The PDK used here is ASAP7 with modified .lib files: the timing, capacitance and power values were changed, while the .lef, .gds and wire RC files are unchanged. All results below are for the modified .lib, and differ from what the original PDK gives.

File: config.mk
export PLATFORM = asap7
export DESIGN_NAME = tx_dpdm
export DESIGN_NICKNAME = d
export VERILOG_FILES = /design/src/rtl/usb_pkg.sv /design/src/rtl/counter.sv /design/src/rtl/mux2to1.sv /design/src/rtl/register.sv /design/src/rtl/tx_dpdm.sv
export SDC_FILE = /design/constraint.sdc
export NUM_CORES = 1
export LEC_CHECK = 0
export BC_NLDM_LIB_FILES = /design/modified/asap7sc7p5t_AO_RVT_FF_nldm_211120.lib /design/modified/asap7sc7p5t_INVBUF_RVT_FF_nldm_220122.lib /design/modified/asap7sc7p5t_OA_RVT_FF_nldm_211120.lib /design/modified/asap7sc7p5t_SIMPLE_RVT_FF_nldm_211120.lib /design/modified/asap7sc7p5t_SEQ_RVT_FF_nldm_220123.lib
export BUFFER_PORTS_ARGS = -buffer_cell BUFx2_ASAP7_75t_R
export CORE_ASPECT_RATIO = 1.2
export CORE_MARGIN = 0.75
export CORE_UTILIZATION = 40
export CORNER = BC
export DETAILED_ROUTE_END_ITERATION = 8
export PLACE_DENSITY_LB_ADDON = 0.2
export SLEW_MARGIN = 20
export SYNTH_ARGS = -nofsm -noshare
export SYNTH_HDL_FRONTEND = slang
export SYNTH_SLANG_ARGS = --single-unit
File: constraint.sdc
# times in ps, capacitances in fF
create_clock -name clk -period 280 [get_ports clk]
set_input_delay 42 -clock clk [delete_from_list [all_inputs] [get_ports clk]]
set_output_delay 42 -clock clk [all_outputs]
set_load 10 [all_outputs]
File: src/rtl/usb_pkg.sv
// Shared USB line-level definitions: line-state encodings, packet bit limits
// and the transmit line-driver state enum.
package usb_pkg;

    localparam logic [1:0] LINE_J = 2'b10;
    localparam logic [1:0] LINE_K = 2'b01;
    localparam logic [1:0] LINE_X = 2'b00;

    localparam logic [6:0] DATA_BITS   = 7'd101;
    localparam logic [6:0] HSHAKE_BITS = 7'd8;

    typedef enum logic [2:0] {
        TX_IDLE,
        TX_SYNC,
        TX_DATA,
        TX_EOP1,
        TX_EOP2,
        TX_EOPJ
    } tx_state_e;

    // SYNC pattern KJKJKJKK: odd symbols are J except the closing K.
    function automatic logic [1:0] sync_symbol(input logic [2:0] idx);
        return (idx[0] && (idx != 3'd7)) ? LINE_J : LINE_K;
    endfunction

endpackage

File: src/rtl/counter.sv
// Up-counter with synchronous clear (priority) and count enable.
module counter #(
    parameter int W = 7
) (
    input  logic         clk,
    input  logic         rst_n,
    input  logic         clr_i,
    input  logic         en_i,
    output logic [W-1:0] cnt_o
);

    logic [W-1:0] cnt_q;
    logic [W-1:0] cnt_d;

    always_comb begin
        cnt_d = cnt_q;
        if (clr_i) begin
            cnt_d = '0;
        end else if (en_i) begin
            cnt_d = cnt_q + W'(1);
        end
    end

    always_ff @(posedge clk or negedge rst_n) begin
        if (!rst_n) begin
            cnt_q <= '0;
        end else begin
            cnt_q <= cnt_d;
        end
    end

    assign cnt_o = cnt_q;

endmodule

File: src/rtl/mux2to1.sv
// Two-input multiplexer: y = sel ? b : a.
module mux2to1 #(
    parameter int W = 7
) (
    input  logic         sel_i,
    input  logic [W-1:0] a_i,
    input  logic [W-1:0] b_i,
    output logic [W-1:0] y_o
);

    assign y_o = sel_i ? b_i : a_i;

endmodule

File: src/rtl/register.sv
// Load-enable register with synchronous clear (priority).
module register #(
    parameter int W = 7
) (
    input  logic         clk,
    input  logic         rst_n,
    input  logic         clr_i,
    input  logic         en_i,
    input  logic [W-1:0] d_i,
    output logic [W-1:0] q_o
);

    logic [W-1:0] q_q;
    logic [W-1:0] q_d;

    always_comb begin
        q_d = q_q;
        if (clr_i) begin
            q_d = '0;
        end else if (en_i) begin
            q_d = d_i;
        end
    end

    always_ff @(posedge clk or negedge rst_n) begin
        if (!rst_n) begin
            q_q <= '0;
        end else begin
            q_q <= q_d;
        end
    end

    assign q_o = q_q;

endmodule

File: src/rtl/tx_dpdm.sv
// Transmit-side USB D+/D- line driver: SYNC, NRZI bits as J/K, EOP (SE0,SE0,J),
// then bus release. Line state and bus enable are registered.
module tx_dpdm
    import usb_pkg::*;
(
    input  logic       clk,
    input  logic       rst_n,
    input  logic       send_data,
    input  logic       send_hshake,
    input  logic       abort,
    input  logic       s_in,
    input  logic       s_valid,
    input  logic       s_last,
    output logic       bit_req,
    output logic [1:0] bus_out,
    output logic       bus_en,
    output logic       tx_busy,
    output logic       tx_done,
    output logic       tx_error,
    output tx_state_e  dbg_state_o
);

    tx_state_e  state_q, state_d;
    logic [2:0] sync_q, sync_d;
    logic [1:0] bus_q, bus_d;
    logic       en_q, en_d;
    logic       done_q, done_d;

    logic       start;
    logic       take;
    logic       consume;
    logic       is_hshake;
    logic       load_limit;
    logic [6:0] bit_cnt;
    logic [6:0] cnt_inc;
    logic [6:0] limit_mux;
    logic [6:0] limit_q;
    logic       req_c;
    logic       err_c;

    assign start      = send_hshake | send_data;
    assign load_limit = (state_q == TX_IDLE) && start && !abort;
    assign is_hshake  = (limit_q == HSHAKE_BITS);
    assign cnt_inc    = bit_cnt + 7'd1;

    // The bit pull starts on the last SYNC cycle so the first data bit follows
    // the closing K without a gap.
    assign take    = (state_q == TX_DATA) || ((state_q == TX_SYNC) && (sync_q == 3'd7));
    assign consume = take && s_valid && !abort;

    mux2to1 #(.W(7)) u_limit_mux (
        .sel_i (send_hshake),
        .a_i   (DATA_BITS),
        .b_i   (HSHAKE_BITS),
        .y_o   (limit_mux)
    );

    register #(.W(7)) u_limit_reg (
        .clk   (clk),
        .rst_n (rst_n),
        .clr_i (abort),
        .en_i  (load_limit),
        .d_i   (limit_mux),
        .q_o   (limit_q)
    );

    counter #(.W(7)) u_bit_cnt (
        .clk   (clk),
        .rst_n (rst_n),
        .clr_i (abort || (state_q == TX_IDLE)),
        .en_i  (consume),
        .cnt_o (bit_cnt)
    );

    // Bit handshake: bit_req is the ready; a bit transfers in any cycle where
    // both bit_req and s_valid are high. Dropping s_valid while bit_req is high
    // is an underrun and ends the packet.
    always_comb begin
        state_d = state_q;
        sync_d  = sync_q;
        bus_d   = bus_q;
        en_d    = en_q;
        done_d  = 1'b0;
        req_c   = 1'b0;
        err_c   = 1'b0;

        case (state_q)
            TX_IDLE: begin
                bus_d  = LINE_J;
                en_d   = 1'b0;
                sync_d = 3'd0;
                if (start) begin
                    state_d = TX_SYNC;
                    bus_d   = sync_symbol(3'd0);
                    en_d    = 1'b1;
                end
            end
            TX_SYNC: begin
                if (sync_q != 3'd7) begin
                    sync_d = sync_q + 3'd1;
                    bus_d  = sync_symbol(sync_q + 3'd1);
                end
            end
            TX_DATA: begin
            end
            TX_EOP1: begin
                bus_d   = LINE_X;
                state_d = TX_EOP2;
            end
            TX_EOP2: begin
                bus_d   = LINE_X;
                state_d = TX_EOPJ;
            end
            TX_EOPJ: begin
                bus_d   = LINE_J;
                done_d  = 1'b1;
                state_d = TX_IDLE;
            end
            default: begin
                state_d = TX_IDLE;
            end
        endcase

        if (take) begin
            req_c = 1'b1;
            if (s_valid) begin
                bus_d   = s_in ? LINE_J : LINE_K;
                state_d = TX_DATA;
                if (s_last) begin
                    state_d = TX_EOP1;
                    err_c   = is_hshake && (cnt_inc != HSHAKE_BITS);
                end else if (cnt_inc == limit_q) begin
                    state_d = TX_EOP1;
                    err_c   = 1'b1;
                end
            end else begin
                // Underrun: the first SE0 goes out immediately, so skip EOP1.
                bus_d   = LINE_X;
                err_c   = 1'b1;
                state_d = TX_EOP2;
            end
        end

        if (abort) begin
            state_d = TX_IDLE;
            sync_d  = 3'd0;
            bus_d   = LINE_J;
            en_d    = 1'b0;
            done_d  = 1'b0;
            req_c   = 1'b0;
            err_c   = 1'b0;
        end
    end

    always_ff @(posedge clk or negedge rst_n) begin
        if (!rst_n) begin
            state_q <= TX_IDLE;
            sync_q  <= 3'd0;
            bus_q   <= LINE_J;
            en_q    <= 1'b0;
            done_q  <= 1'b0;
        end else begin
            state_q <= state_d;
            sync_q  <= sync_d;
            bus_q   <= bus_d;
            en_q    <= en_d;
            done_q  <= done_d;
        end
    end

    assign bit_req     = req_c;
    assign tx_error    = err_c;
    assign bus_out     = bus_q;
    assign bus_en      = en_q;
    assign tx_done     = done_q;
    assign tx_busy     = (state_q != TX_IDLE);
    assign dbg_state_o = state_q;

endmodule
File: asap7_excerpts/config.mk
# Some lines of asap7/config.mk
# A value set with ?= is a default, which the design's own settings replace.
export DONT_USE_CELLS          = *x1p*_ASAP7* *xp*_ASAP7*
export DONT_USE_CELLS          += SDF* ICG*
export IO_PLACER_H             ?= M4
export IO_PLACER_V             ?= M5
export MIN_ROUTING_LAYER       ?= M2
export MIN_CLK_ROUTING_LAYER   ?= M4
export MAX_ROUTING_LAYER       ?= M7
File: asap7_excerpts/tech.lef
# Some lines of asap7/lef/asap7_tech_1x_201209.lef
LAYER M2
  TYPE ROUTING ;
  DIRECTION HORIZONTAL ;
  WIDTH 0.018 ;
  PITCH 0.045 0.036 ;
END M2
LAYER M3
  TYPE ROUTING ;
  DIRECTION VERTICAL ;
  PITCH 0.036 ;
  WIDTH 0.018 ;
END M3
LAYER M4
  TYPE ROUTING ;
  DIRECTION HORIZONTAL ;
  PITCH 0.048 ;
  WIDTH 0.024 ;
END M4
LAYER M5
  TYPE ROUTING ;
  DIRECTION VERTICAL ;
  PITCH 0.048 ;
  WIDTH 0.024 ;
END M5
LAYER M6
  TYPE ROUTING ;
  DIRECTION HORIZONTAL ;
  PITCH 0.064 ;
  WIDTH 0.032 ;
END M6
LAYER M7
  TYPE ROUTING ;
  DIRECTION VERTICAL ;
  PITCH 0.064 ;
  WIDTH 0.032 ;
  TYPE ROUTING ;
  DIRECTION VERTICAL ;
END M7
# Some lines of asap7/lef/asap7sc7p5t_28_R_1x_220121a.lef
SITE asap7sc7p5t
  CLASS CORE ;
  SIZE 0.054 BY 0.270 ;
END asap7sc7p5t
File: asap7_excerpts/setRC.tcl
# Some lines of asap7/setRC.tcl
# kohm/um and fF/um, for estimates until the routed wires are extracted.
set_layer_rc -layer M2 -resistance 4.62311E-02 -capacitance 1.84542E-01
set_layer_rc -layer M3 -resistance 3.63251E-02 -capacitance 1.53955E-01
set_layer_rc -layer M4 -resistance 2.03083E-02 -capacitance 1.89434E-01
set_layer_rc -layer M5 -resistance 1.93005E-02 -capacitance 1.71593E-01
set_layer_rc -layer M6 -resistance 1.18619E-02 -capacitance 1.76146E-01
set_layer_rc -layer M7 -resistance 1.25311E-02 -capacitance 1.47030E-01
set_wire_rc -signal -resistance 3.23151E-02 -capacitance 1.73323E-01
set_wire_rc -clock -resistance 5.13971E-02 -capacitance 1.44549E-01
File: asap7_excerpts/modified/cells.lib
/* modified .lib: these are not the original PDK's values */
/* Excerpt of the modified library that the flow read. Cells: for some kinds of gate, the type with
   the most instances after synthesis (run 1). Some cells of the worst setup path after synthesis
   (run 1) are included. Delay tables are given for some arcs of that path, cut to the rows and
   columns near its slews and loads. Of an arc's conditions, only those that set its delay on the
   path are kept. The other tables are samples, cut to their first index points. All files have the
   units and conditions of the first. Everything else is left out. */
/* /design/modified/asap7sc7p5t_AO_RVT_FF_nldm_211120.lib (modified) */
library (asap7sc7p5t_AO_RVT_FF_nldm_211120) {
  delay_model : table_lookup;
  capacitive_load_unit (1,ff);
  leakage_power_unit : "1pW";
  time_unit : "1ps";
  voltage_unit : "1V";
  nom_voltage : 0.77;
  lu_table_template (delay_template_7x7_x1) {
    variable_1 : input_net_transition;
    variable_2 : total_output_net_capacitance;
  }
  cell (AO21x1_ASAP7_75t_R) {
    area : 0.08748;
    leakage_power () {
      value : 82.0151;
    }
    pin (Y) {
      direction : output;
      function : "(A1 * A2) + (B)";
      timing () {
        related_pin : "A2";
        timing_sense : positive_unate;
        timing_type : combinational;
        cell_rise (delay_template_7x7_x1) {
          index_1 ("10, 20, 40");
          index_2 ("2.88, 5.76, 11.52, 23.04");
          values ( \
            "30.3681, 41.9973, 64.8604, 110.419", \
            "33.7724, 45.3219, 68.1653, 113.718", \
            "37.9206, 49.7534, 72.6751, 118.237" \
          );
        }
      }
    }
    pin (A1) {
      direction : input;
      capacitance : 0.527007;
      rise_capacitance : 0.527007;
      fall_capacitance : 0.519857;
    }
    pin (A2) {
      direction : input;
      capacitance : 0.539047;
      rise_capacitance : 0.539047;
      fall_capacitance : 0.538901;
    }
    pin (B) {
      direction : input;
      capacitance : 0.539294;
      rise_capacitance : 0.532795;
      fall_capacitance : 0.539294;
    }
  }
}
/* /design/modified/asap7sc7p5t_INVBUF_RVT_FF_nldm_220122.lib (modified) */
library (asap7sc7p5t_INVBUF_RVT_FF_nldm_211120) {
  lu_table_template (delay_template_7x7_x1) {
    variable_1 : input_net_transition;
    variable_2 : total_output_net_capacitance;
  }
  power_lut_template (power_template_7x7_x1) {
    variable_1 : input_transition_time;
    variable_2 : total_output_net_capacitance;
  }
  cell (BUFx2_ASAP7_75t_R) {
    area : 0.0729;
    leakage_power () {
      value : 63.4944;
    }
    pin (Y) {
      direction : output;
      function : "A";
      timing () {
        related_pin : "A";
        timing_sense : positive_unate;
        timing_type : combinational;
        cell_rise (delay_template_7x7_x1) {
          index_1 ("5, 10");
          index_2 ("1.44, 2.88");
          values ( \
            "12.3197, 14.54", \
            "13.8, 16.0146" \
          );
        }
      }
    }
    pin (A) {
      direction : input;
      capacitance : 0.4097;
      rise_capacitance : 0.4097;
      fall_capacitance : 0.409461;
    }
  }
  cell (INVx1_ASAP7_75t_R) {
    area : 0.04374;
    leakage_power () {
      value : 24.4622;
    }
    pin (Y) {
      direction : output;
      function : "!A";
      timing () {
        related_pin : "A";
        timing_sense : negative_unate;
        timing_type : combinational;
        cell_fall (delay_template_7x7_x1) {
          index_1 ("5, 10, 20");
          index_2 ("11.52, 23.04");
          values ( \
            "41.5871, 78.7779", \
            "43.758, 80.943", \
            "48.2096, 85.4501" \
          );
        }
      }
      internal_power () {
        related_pin : "A";
        rise_power (power_template_7x7_x1) {
          index_1 ("5, 10");
          index_2 ("0.72, 1.44");
          values ( \
            "0.142064, 0.146313", \
            "0.136783, 0.13934" \
          );
        }
      }
    }
    pin (A) {
      direction : input;
      capacitance : 0.724739;
      rise_capacitance : 0.724699;
      fall_capacitance : 0.724739;
    }
  }
}
/* /design/modified/asap7sc7p5t_OA_RVT_FF_nldm_211120.lib (modified) */
library (asap7sc7p5t_OA_RVT_FF_nldm_211120) {
  lu_table_template (delay_template_7x7_x1) {
    variable_1 : input_net_transition;
    variable_2 : total_output_net_capacitance;
  }
  cell (OA21x2_ASAP7_75t_R) {
    area : 0.10206;
    leakage_power () {
      value : 78.1394;
    }
    pin (Y) {
      direction : output;
      function : "(A1 * B) + (A2 * B)";
      timing () {
        related_pin : "B";
        timing_sense : positive_unate;
        timing_type : combinational;
        when : "(A1 * !A2)";
        cell_rise (delay_template_7x7_x1) {
          index_1 ("80, 160");
          index_2 ("2.88, 5.76, 11.52, 23.04");
          values ( \
            "40.0169, 46.3797, 57.752, 79.5894", \
            "47.7786, 54.3125, 65.746, 87.6717" \
          );
        }
      }
    }
    pin (A1) {
      direction : input;
      capacitance : 0.575072;
      rise_capacitance : 0.567412;
      fall_capacitance : 0.575072;
    }
    pin (A2) {
      direction : input;
      capacitance : 0.603096;
      rise_capacitance : 0.603096;
      fall_capacitance : 0.603032;
    }
    pin (B) {
      direction : input;
      capacitance : 0.591779;
      rise_capacitance : 0.591779;
      fall_capacitance : 0.585204;
    }
  }
}
/* /design/modified/asap7sc7p5t_SIMPLE_RVT_FF_nldm_211120.lib (modified) */
library (asap7sc7p5t_SIMPLE_RVT_FF_nldm_250407) {
  lu_table_template (delay_template_7x7) {
    variable_1 : input_net_transition;
    variable_2 : total_output_net_capacitance;
  }
  power_lut_template (power_template_7x7) {
    variable_1 : input_transition_time;
    variable_2 : total_output_net_capacitance;
  }
  cell (AND3x1_ASAP7_75t_R) {
    area : 0.08748;
    cell_leakage_power : 58.0341;
    leakage_power () {
      value : 58.0341;
    }
    pin (Y) {
      direction : output;
      function : "(A * B * C)";
      timing () {
        related_pin : "A";
        timing_sense : positive_unate;
        timing_type : combinational;
        cell_rise (delay_template_7x7) {
          index_1 ("5, 10, 20");
          index_2 ("0.72, 1.44, 2.88");
          values ( \
            "16.6758, 19.386, 24.0139", \
            "18.0052, 20.7004, 25.3211", \
            "20.6405, 23.3498, 27.985" \
          );
        }
      }
    }
    pin (A) {
      direction : input;
      capacitance : 0.581457;
      rise_capacitance : 0.580656;
      fall_capacitance : 0.581457;
    }
    pin (B) {
      direction : input;
      capacitance : 0.545078;
      rise_capacitance : 0.545078;
      fall_capacitance : 0.535136;
    }
    pin (C) {
      direction : input;
      capacitance : 0.574421;
      rise_capacitance : 0.574421;
      fall_capacitance : 0.563795;
    }
  }
  cell (NAND2x1_ASAP7_75t_R) {
    area : 0.08748;
    cell_leakage_power : 48.195;
    leakage_power () {
      value : 48.195;
    }
    pin (Y) {
      direction : output;
      function : "(!A) + (!B)";
      timing () {
        related_pin : "A";
        timing_sense : negative_unate;
        timing_type : combinational;
        cell_rise (delay_template_7x7) {
          index_1 ("5, 10");
          index_2 ("0.72, 1.44");
          values ( \
            "6.97945, 8.78148", \
            "8.45458, 10.2674" \
          );
        }
      }
    }
    pin (A) {
      direction : input;
      capacitance : 1.00345;
      rise_capacitance : 1.00345;
      fall_capacitance : 0.972138;
    }
    pin (B) {
      direction : input;
      capacitance : 1.00491;
      rise_capacitance : 1.00341;
      fall_capacitance : 1.00491;
    }
  }
  cell (NOR2x1_ASAP7_75t_R) {
    area : 0.08748;
    cell_leakage_power : 36.2396;
    leakage_power () {
      value : 36.2396;
    }
    pin (Y) {
      direction : output;
      function : "(!A * !B)";
      timing () {
        related_pin : "B";
        timing_sense : negative_unate;
        timing_type : combinational;
        cell_rise (delay_template_7x7) {
          index_1 ("10, 20, 40");
          index_2 ("0.72, 1.44, 2.88, 5.76");
          values ( \
            "8.74739, 11.2218, 15.7624, 24.6355", \
            "10.8513, 14.164, 19.4784, 28.3955", \
            "13.67, 17.9759, 24.9151, 35.8072" \
          );
        }
      }
      internal_power () {
        related_pin : "B";
        rise_power (power_template_7x7) {
          index_1 ("5, 10, 20");
          index_2 ("0.72, 1.44, 2.88");
          values ( \
            "0.54781, 0.56047, 0.570652", \
            "0.533735, 0.544234, 0.55807", \
            "0.531248, 0.536575, 0.545398" \
          );
        }
      }
    }
    pin (A) {
      direction : input;
      capacitance : 0.936918;
      rise_capacitance : 0.905365;
      fall_capacitance : 0.936918;
    }
    pin (B) {
      direction : input;
      capacitance : 0.949603;
      rise_capacitance : 0.949603;
      fall_capacitance : 0.947918;
    }
  }
  cell (OR3x1_ASAP7_75t_R) {
    area : 0.08748;
    cell_leakage_power : 67.7102;
    leakage_power () {
      value : 67.7102;
    }
    pin (Y) {
      direction : output;
      function : "(A) + (B) + (C)";
      timing () {
        related_pin : "A";
        timing_sense : positive_unate;
        timing_type : combinational;
        cell_fall (delay_template_7x7) {
          index_1 ("80, 160");
          index_2 ("1.44, 2.88, 5.76");
          values ( \
            "30.8298, 34.6143, 41.1273", \
            "39.6486, 43.5931, 50.178" \
          );
        }
      }
    }
    pin (A) {
      direction : input;
      capacitance : 0.607936;
      rise_capacitance : 0.607936;
      fall_capacitance : 0.606794;
    }
    pin (B) {
      direction : input;
      capacitance : 0.570264;
      rise_capacitance : 0.559358;
      fall_capacitance : 0.570264;
    }
    pin (C) {
      direction : input;
      capacitance : 0.601029;
      rise_capacitance : 0.588842;
      fall_capacitance : 0.601029;
    }
  }
  cell (TIEHIx1_ASAP7_75t_R) {
    area : 0.04374;
    cell_leakage_power : 0.821604;
    leakage_power () {
      value : 0.821604;
    }
    pin (H) {
      direction : output;
      function : "1";
    }
  }
  cell (XNOR2x2_ASAP7_75t_R) {
    area : 0.16038;
    cell_leakage_power : 89.5317;
    leakage_power () {
      value : 89.5317;
    }
    pin (Y) {
      direction : output;
      function : "(A * B) + (!A * !B)";
      timing () {
        related_pin : "A";
        timing_sense : non_unate;
        timing_type : combinational;
        cell_rise (delay_template_7x7) {
          index_1 ("5, 10, 20");
          index_2 ("1.44, 2.88");
          values ( \
            "22.1868, 24.6129", \
            "23.423, 25.8549", \
            "25.5868, 28.0156" \
          );
        }
      }
    }
    pin (A) {
      direction : input;
      capacitance : 0.919904;
      rise_capacitance : 0.914455;
      fall_capacitance : 0.919904;
    }
    pin (B) {
      direction : input;
      capacitance : 0.862189;
      rise_capacitance : 0.862189;
      fall_capacitance : 0.780484;
    }
  }
}
/* /design/modified/asap7sc7p5t_SEQ_RVT_FF_nldm_220123.lib (modified) */
library (asap7sc7p5t_SEQ_RVT_FF_nldm_220123) {
  lu_table_template (delay_template_7x7) {
    variable_1 : input_net_transition;
    variable_2 : total_output_net_capacitance;
  }
  power_lut_template (passive_power_template_7x1) {
    variable_1 : input_transition_time;
  }
  cell (DFFASRHQNx1_ASAP7_75t_R) {
    area : 0.37908;
    leakage_power () {
      value : 110.589;
    }
    pin (QN) {
      direction : output;
      function : "IQN";
      timing () {
        related_pin : "CLK";
        timing_sense : non_unate;
        timing_type : rising_edge;
        cell_rise (delay_template_7x7) {
          index_1 ("5, 10");
          index_2 ("0.72, 1.44");
          values ( \
            "45.0716, 49.3805", \
            "46.92, 51.2412" \
          );
        }
      }
    }
    pin (CLK) {
      direction : input;
      capacitance : 0.387427;
      rise_capacitance : 0.387427;
      fall_capacitance : 0.387278;
      internal_power () {
        when : "(!D * !RESETN * !SETN * !QN)";
        rise_power (passive_power_template_7x1) {
          index_1 ("5, 10, 20");
          values ( \
            "0.324465, 0.31977, 0.315223" \
          );
        }
      }
    }
    pin (D) {
      direction : input;
      capacitance : 0.48004;
      rise_capacitance : 0.48004;
      fall_capacitance : 0.477793;
    }
    pin (RESETN) {
      direction : input;
      capacitance : 0.61824;
      rise_capacitance : 0.61824;
      fall_capacitance : 0.616233;
    }
    pin (SETN) {
      direction : input;
      capacitance : 0.896634;
      rise_capacitance : 0.894825;
      fall_capacitance : 0.896634;
    }
    ff (IQN,IQNN) {
      clear : "!SETN";
      clocked_on : "CLK";
      next_state : "!D";
      preset : "!RESETN";
    }
  }
}
Results with the modified .lib:
Cells and area after synthesis (run 1), for the excerpt's cell types
{"cell": "INVx1", "n": 21, "total_area_um2": 0.919}
{"cell": "DFFASRHQNx1", "n": 19, "total_area_um2": 7.203}
{"cell": "NOR2x1", "n": 10, "total_area_um2": 0.875}
{"cell": "OA21x2", "n": 8, "total_area_um2": 0.816}
{"cell": "AND3x1", "n": 8, "total_area_um2": 0.700}
{"cell": "AO21x1", "n": 8, "total_area_um2": 0.700}
{"cell": "BUFx2", "n": 7, "total_area_um2": 0.510}
{"cell": "NAND2x1", "n": 6, "total_area_um2": 0.525}
{"cell": "OR3x1", "n": 6, "total_area_um2": 0.525}
{"cell": "XNOR2x2", "n": 3, "total_area_um2": 0.481}
{"cell": "TIEHIx1", "n": 1, "total_area_um2": 0.044}
{"cell": "types not in the excerpt (22)", "n": 47, "total_area_um2": 5.482}
{"cell": "all cells", "n": 144, "total_area_um2": 18.779}

Worst setup path after synthesis (run 1), arc by arc
No wires, ideal clock.
{"block": "synth_path_start", "kind": "register to output", "launch_clock_arrival_ps": 0.0}
{"cell": "DFFASRHQNx1", "pins": "CLK->QN", "edges": "rise->rise", "in_slew_ps": 0.0, "fanout": 2, "load_fF": 1.13, "arc_delay_ps": 45.7}
{"cell": "INVx1", "pins": "A->Y", "edges": "rise->fall", "in_slew_ps": 19.9, "fanout": 4, "load_fF": 12.11, "arc_delay_ps": 50.1}
{"cell": "OR3x1", "pins": "A->Y", "edges": "fall->fall", "in_slew_ps": 85.1, "fanout": 3, "load_fF": 2.53, "arc_delay_ps": 34.3}
{"cell": "NOR2x1", "pins": "B->Y", "edges": "fall->rise", "in_slew_ps": 16.2, "fanout": 2, "load_fF": 1.49, "arc_delay_ps": 13.2}
{"cell": "AO21x1", "pins": "A2->Y", "edges": "rise->rise", "in_slew_ps": 17.2, "fanout": 2, "load_fF": 10.59, "arc_delay_ps": 63.6}
{"cell": "OA21x2", "pins": "B->Y", "edges": "rise->rise", "in_slew_ps": 98.2, "fanout": 1, "load_fF": 10.00, "arc_delay_ps": 56.6}
{"block": "synth_path_end", "t_arrival_ps": 263.4, "t_required_ps": 238.0, "setup_slack_ps": -25.4}

Results with the modified .lib:
==> flow_summary_export.csv, run 1 <==
group,metric,value,unit
status,status,"complete, but fails checks",
status,violations,"setup timing",
clocking,cts_buffer_depth,2,
timing,grt_setup_unrepaired,"true",
worst_setup_path,cp_common_cell,"AO32x1",
worst_setup_path,path_cells,"OR5x2 > AO32x1 > AO32x1 > AND3x1 > OA21x2 > BUFx6f",
timing,tightest_slew,57.0,ps
yosys,yosys.area.top_type_share,38.4,%
routing,drc_errors,0,
yosys,synth_ff_type,"DFFASRHQNx1",
clocking,clkTransAtPathRegs,19,ps
yosys,syn_area_per_cell,0.130,sq um
routing,drt-m2-wl,133,microns
layout,num_antenna_cells,0,
layout,fillers,245,
placement,hpwl,280,microns
power,p_clk_share,23.2,%
yosys,synthCells,144,
global_route,grt_max_degree,20,
yosys,synthArstFlopShare,100,%
worst_setup_path,reg2reg_slack,36,ps
worst_hold_path,min_path_type,"input port to async pin",
timing,slew-limit-headroom,82.2,%
power,fin_total_pwr,0.181,mW
die,ios,18,
global_route,grt_util_m4,1.89,%
clocking,ctsHtreeMaxLevel,1,
timing,finalSetupViolCount,1,
layout,final_cells,245,
yosys,synth_area_leader_cell,"DFFASRHQNx1",
timing,max_freq,3480,MHz
routing,route.vias.total,1493,
routing,wl_per_cell,1.58,microns
global_route,grt-busiest-layer,"M3",
clocking,hold_buffers,0,
timing,period_needed,287,ps
yosys,ys_ff_latch,19,
global_route,grt_pass1_wl,631,microns
power,p_seq_share,42.3,%
die,placementRows,27,
yosys,netlist_area,18.8,sq um
timing,skew,1.93,ps
global_route,grt_pass1_vias,1415,
timing,period_share,103,%
routing,drt-pass1-iter-count,3,
routing,wl,386,microns
job,drv_cap,0,
routing,wl_m3,206,microns
worst_setup_path,cp-end-kind,"output port",
yosys,seq_area_frac_synth,38.4,%
routing,m4_length,37,microns
clocking,cts_tree,"built",
global_route,use_m3,16.0,%
layout,area_delta_synth_final,25.6,%
layout,fin_nets,200,
yosys,synth_area_leaders,"DFFASRHQNx1, INVx1, NOR2x1",
worst_setup_path,cp-start-kind,"flip-flop",
placement,numPortBuffers,17,
die,die_w,7.75,microns
yosys,ys_types,33,
power,swShare,37.8,%
die,fp.dieH,9.01,microns
power,netSwitchingPower,0.0683,mW
die,coreArea,45.3,sq um
worst_setup_path,cp_max_fo,2,
timing,maxSlewViolCount,0,
die,die_area,69.8,sq um
power,p_int,0.113,mW
worst_setup_path,critPathSlowestCell,"DFFASRHQNx1",
worst_setup_path,cp.required,238,ps
placement,routabilityCongestion,0.499,
timing,finalHoldViolCount,0,
worst_setup_path,worst-setup-path-type,"flip-flop to output port",
yosys,synth_warnings,1,
routing,drt_iter0_markers,19,
clocking,clock-sinks,19,
worst_setup_path,cpPeakStageDelay,53,ps
timing,setup_ws,-7.28,ps
global_route,m2_usage,15.2,%
routing,postRouteAntennaNets,0,
power,peakVddDrop,1650,uV
global_route,grt_overflow,0,
worst_setup_path,worst_ep_arrival_time,245,ps
clocking,insertion_delay,30,ps
layout,drive_above_1_share,37.7,%
global_route,grt_usage,7.30,%
clocking,cts-root-buf,"BUFx2",
routing,via_per_inst,6.09,
power,p_per_area,7670,nW/um^2
placement,dp_cells,229,
die,start_util,41.5,%
power,p_leak,9.87,nW
power,p_comb_share,34.6,%
clocking,cts_buffers,3,
[final cells by class]
class | count | area [sq um] | share of cell area, %
tie | 19 | 0.831 | 3.52
timing repair buffer | 37 | 3.06 | 13.0
tap | 54 | 1.57 | 6.67
clock buffer | 4 | 0.292 | 1.24
multi-input combinational | 89 | 9.58 | 40.6
sequential | 19 | 7.20 | 30.5
inverter | 23 | 1.05 | 4.45
[critical path, delay by kind of cell (launching register included)]
kind	cells	cell delay, ps
AO/OA/AOI/OAI	3	95
flip-flops	1	53
AND/OR/NAND/NOR	2	51
buffers and inverters	1	16
[power groups by stage]
stage | registers (mW) | clock network, mW | logic (mW)
6_report | 0.0765 | 0.0419 | 0.0626
2_1_floorplan | 0.0773 | 0 | 0.0525
3_5_place_dp | 0.0784 | 0 | 0.0617
5_1_grt | 0.0769 | 0.0467 | 0.0659
4_1_cts | 0.0765 | 0.0434 | 0.0620
3_3_place_gp | 0.0783 | 0 | 0.0609
[per-stage QoR]
step	util [%]	instance area, sq um	hold WS, ps	setup TNS (ps)	worst slack, ps
finish	52.1	23.6	9.95	-7.28	-7.28
global route	52.1	23.6	7.80	-16.3	-16.3
CTS	51.7	23.4	9.36	-7.94	-7.94
detailed placement	48.7	22.0	43.3	0	10.2
global placement	48.7	22.0	43.2	0	14.2
floorplan	-	19.6	10.5	0	4.53
[flip-flops by register name (all words and copies together), names as in the netlist]
signal and flops:
bus_out 2, u_limit_reg.q_o 2, u_bit_cnt.cnt_o 7, dbg_state_o 3, tx_done 1, sync_q 3
bus_en 1
[what timing repair did]
action / in CTS / in global routing
pin swaps: 3 / 4
setup endpoints to repair: 1 / 1
resized for setup: 4 / 0
hold endpoints to repair: 0 / 0
setup buffers: 10 / 2
cloned: 0 / 0
[placed cells by master, fill, tap and decap left out, types with 4 or more instances in the layout]
| cell type | Yosys | layout |
|---|---|---|
| AND2x2 | 4 | 4 |
| AO32x1 | 4 | 4 |
| AO21x1 | 8 | 7 |
| BUFx3 | 3 | 20 |
| TIEHIx1 | 1 | 19 |
| AND4x1 | 5 | 5 |
| INVx1 | 21 | 20 |
| OA21x2 | 8 | 8 |
| OR3x1 | 6 | 6 |
| BUFx2 | 7 | 20 |
| NAND2x1 | 6 | 6 |
| NOR2x1 | 10 | 10 |
| DFFASRHQNx1 | 19 | 19 |
| AND3x1 | 8 | 8 |
[cell usage after synthesis, types with 4 or more instances]
library cell,instances
AND2x2,4
AND3x1,8
AND4x1,5
AO21x1,8
AO32x1,4
BUFx2,7
DFFASRHQNx1,19
INVx1,21
NAND2x1,6
NOR2x1,10
OA21x2,8
OR3x1,6
[metal layers]
| layer | up-vias | share of wire [%] |
|---|---|---|
| M7 | - | 0 |
| M6 | 0 | 0 |
| M5 | 0 | 2.3 |
| M4 | 11 | 9.6 |
| M3 | 96 | 53 |
| M2 | 824 | 34 |
| M1 | 562 | - |
[worst paths after layout]
kind,end,cells after the start,start
min in group clk,bus_en,2,abort
max in group asynchronous,bus_out[1],1,rst_n
min,bus_out[0],1,rst_n
max,tx_error,6,u_bit_cnt.cnt_o[4]
max reg2reg,u_bit_cnt.cnt_o[2],5,dbg_state_o[0]
min reg2reg,bus_en,1,bus_en
[cell families (layout without fill, tap and decap cells)]
family / after synthesis / in the layout / synth area share, %
other cells: 1 / 19 / 0.233
xor+xnor: 4 / 4 / 3.42
buf+inv: 35 / 64 / 11.2
compound gates: 36 / 36 / 21.7
flops: 19 / 19 / 38.4
simple gates: 49 / 49 / 25.1
Power figures use the tool's default switching activity.
==> run 2: changes to the inputs <==
--- a/config.mk
+++ b/config.mk
@@ -11,8 +11,10 @@
 export CORE_MARGIN = 0.75
 export CORE_UTILIZATION = 40
 export CORNER = BC
+export CTS_CLUSTER_SIZE = 40
 export DETAILED_ROUTE_END_ITERATION = 8
 export PLACE_DENSITY_LB_ADDON = 0.2
+export SETUP_SLACK_MARGIN = 10.0
 export SLEW_MARGIN = 20
 export SYNTH_ARGS = -nofsm -noshare
 export SYNTH_HDL_FRONTEND = slang
Results with the modified .lib:
==> run 2 against run 1 <==
The run still ends with setup timing unresolved. Fmax fell by 2.3%. Non-clock buffer count fell by 4. Combinational power fell by 1%. Flip-flop and latch count did not move. Power fell by 0.45%. Critical path depth did not move. First-iteration DRC count rose by 11%. Via count fell by 1.8%. Clock skew rose by 0.15 ps. Largest power group unchanged. Highest routed layer unchanged.
==> flow_summary_export.csv, run 2 (synthesis results as in run 1) <==
group,metric,value,unit
status,status,"complete, but fails checks",
status,violations,"setup timing",
layout,final_cell_mix,"INVx1, BUFx2, DFFASRHQNx1, TIEHIx1, BUFx3",
timing,holdWs,8.87,ps
worst_setup_path,critPathSlowestCell,"DFFASRHQNx1",
power,p_int,0.113,mW
worst_hold_path,min_path_type,"input port to async pin",
die,coreArea,45.3,sq um
die,fp.dieH,9.01,microns
worst_setup_path,cp_top_family,"compound AO/OA/AOI/OAI gates",
routing,drt-pass1-iter-count,3,
power,p_comb_share,34.4,%
layout,num_antenna_cells,0,
power,swShare,37.5,%
timing,maxSlewViolCount,0,
worst_setup_path,path_depth,6,
routing,wl,373,microns
clocking,cts_buffer_depth,2,
routing,drt_iter0_markers,21,
power,netSwitchingPower,0.0676,mW
die,die_w,7.75,microns
worst_setup_path,cpPeakStageDelay,61,ps
worst_setup_path,path_cells,"OR5x2 > AO32x1 > AO32x1 > AND3x1 > OA21x2 > BUFx6f",
timing,period_share,105,%
worst_setup_path,crit_buf_inv,1,
timing,slew-limit-headroom,80.9,%
timing,setup_ws,-14.0,ps
layout,fin_nets,196,
worst_setup_path,cp_max_fo,3,
placement,dpl_worst_slack,11.8,ps
worst_setup_path,reg2reg_to,"u_bit_cnt.cnt_o[3]",
worst_setup_path,cp-start-kind,"flip-flop",
worst_setup_path,worst-setup-path-type,"flip-flop to output port",
clocking,insertion_delay,29,ps
power,fin_total_pwr,0.180,mW
layout,area_delta_synth_final,23.4,%
power,p_seq_share,42.6,%
worst_setup_path,crit_start,"u_bit_cnt.cnt_o[1]",
die,start_util,41.5,%
timing,finalHoldViolCount,0,
die,ios,18,
global_route,grt_pass1_wl,598,microns
power,peakVddDrop,1590,uV
worst_setup_path,r2r_start,"dbg_state_o[0]",
layout,drive_above_1_share,35.8,%
layout,largest_register_ffs,7,
routing,wl_per_cell,1.55,microns
layout,fillers,245,
power,p_per_area,7770,nW/um^2
clocking,ctsHtreeMaxLevel,1,
layout,final_cells,241,
clocking,cts_tree,"built",
worst_setup_path,reg2reg_slack,33,ps
routing,via_per_inst,6.08,
routing,postRouteAntennaNets,0,
placement,numPortBuffers,17,
placement,routabilityCongestion,0.507,
job,drv_cap,0,
timing,setup_tns,-14.0,ps
global_route,grt_overflow,0,
clocking,clkTransAtPathRegs,19,ps
routing,drt-m2-wl,133,microns
power,p_clk_share,23.0,%
clocking,cts-root-buf,"BUFx2",
global_route,grt_pass1_vias,1348,
worst_setup_path,worst_ep_arrival_time,252,ps
routing,route.vias.total,1466,
worst_setup_path,cp.required,238,ps
global_route,grt_max_degree,20,
global_route,grt_usage,6.86,%
clocking,cts_buffers,3,
power,p_leak,9.59,nW
placement,hpwl,291,microns
timing,skew,2.08,ps
routing,wl_m3,196,microns
clocking,hold_buffers,0,
timing,grt_setup_unrepaired,"true",
placement,dp_cells,231,
timing,max_freq,3400,MHz
placement,dpl_cell_area,22.2,sq um
clocking,clock-sinks,19,
worst_setup_path,cp_common_cell,"AO32x1",
routing,m4_length,32,microns
layout,fin_area,23.2,sq um
layout,fin_util,51.2,%
timing,tightest_slew,61.3,ps
worst_setup_path,r2r_cells,5,
die,placementRows,27,
worst_setup_path,cp-end-kind,"output port",
die,die_area,69.8,sq um
timing,finalSetupViolCount,1,
timing,period_needed,294,ps
routing,drc_errors,0,
[run 2: cell count changes in the layout (fill, tap and decap cells not counted), sizes merged]
cell  previous run  this run
BUF             41        37
[run 2: worst max-delay path by stage]
| stage | to |
|---|---|
| 3_5_place_dp | tx_error |
| 3_3_place_gp | tx_error |
| 2_1_floorplan | tx_error |
| 5_1_grt | tx_error |
| 4_1_cts | tx_error |
| 6_report | tx_error |
[run 2: power groups by stage]
stage                     combinational [mW]  clock, mW  sequential [mW]
final                                 0.0620     0.0415           0.0767
after global routing                  0.0653     0.0452           0.0771
after CTS                             0.0622     0.0422           0.0767
after detailed placement              0.0619          0           0.0787
after global placement                0.0615          0           0.0784
after floorplan                       0.0525          0           0.0773
[run 2: timing repair]
| action | 4_1_cts | 5_1_grt |
|---|---|---|
| setup buffers | 3 | 3 |
| gates resized for setup | 3 | 2 |
| pin swaps | 1 | 2 |
| endpoints found under the hold margin | 0 | 0 |
| setup endpoints to repair | 1 | 1 |
[run 2: final cells by class]
cell class / instances / area [sq um] / share of cell area [%]
Timing Repair Buffer: 33 / 2.77 / 11.9
Multi-Input combinational cell: 89 / 9.45 / 40.8
Clock buffer: 4 / 0.292 / 1.26
Sequential cell: 19 / 7.20 / 31.1
Inverter: 23 / 1.06 / 4.59
Tap cell: 54 / 1.57 / 6.79
Tie cell: 19 / 0.831 / 3.58
[run 2: per-layer routing]
layer | track usage, % | vias up | part of all wire (%)
M7 | 0 | - | 0
M6 | 0 | 0 | 0
M5 | 2.24 | 0 | 2.9
M4 | 1.65 | 13 | 8.6
M3 | 14.8 | 89 | 53
M2 | 14.6 | 809 | 36
M1 | - | 555 | -
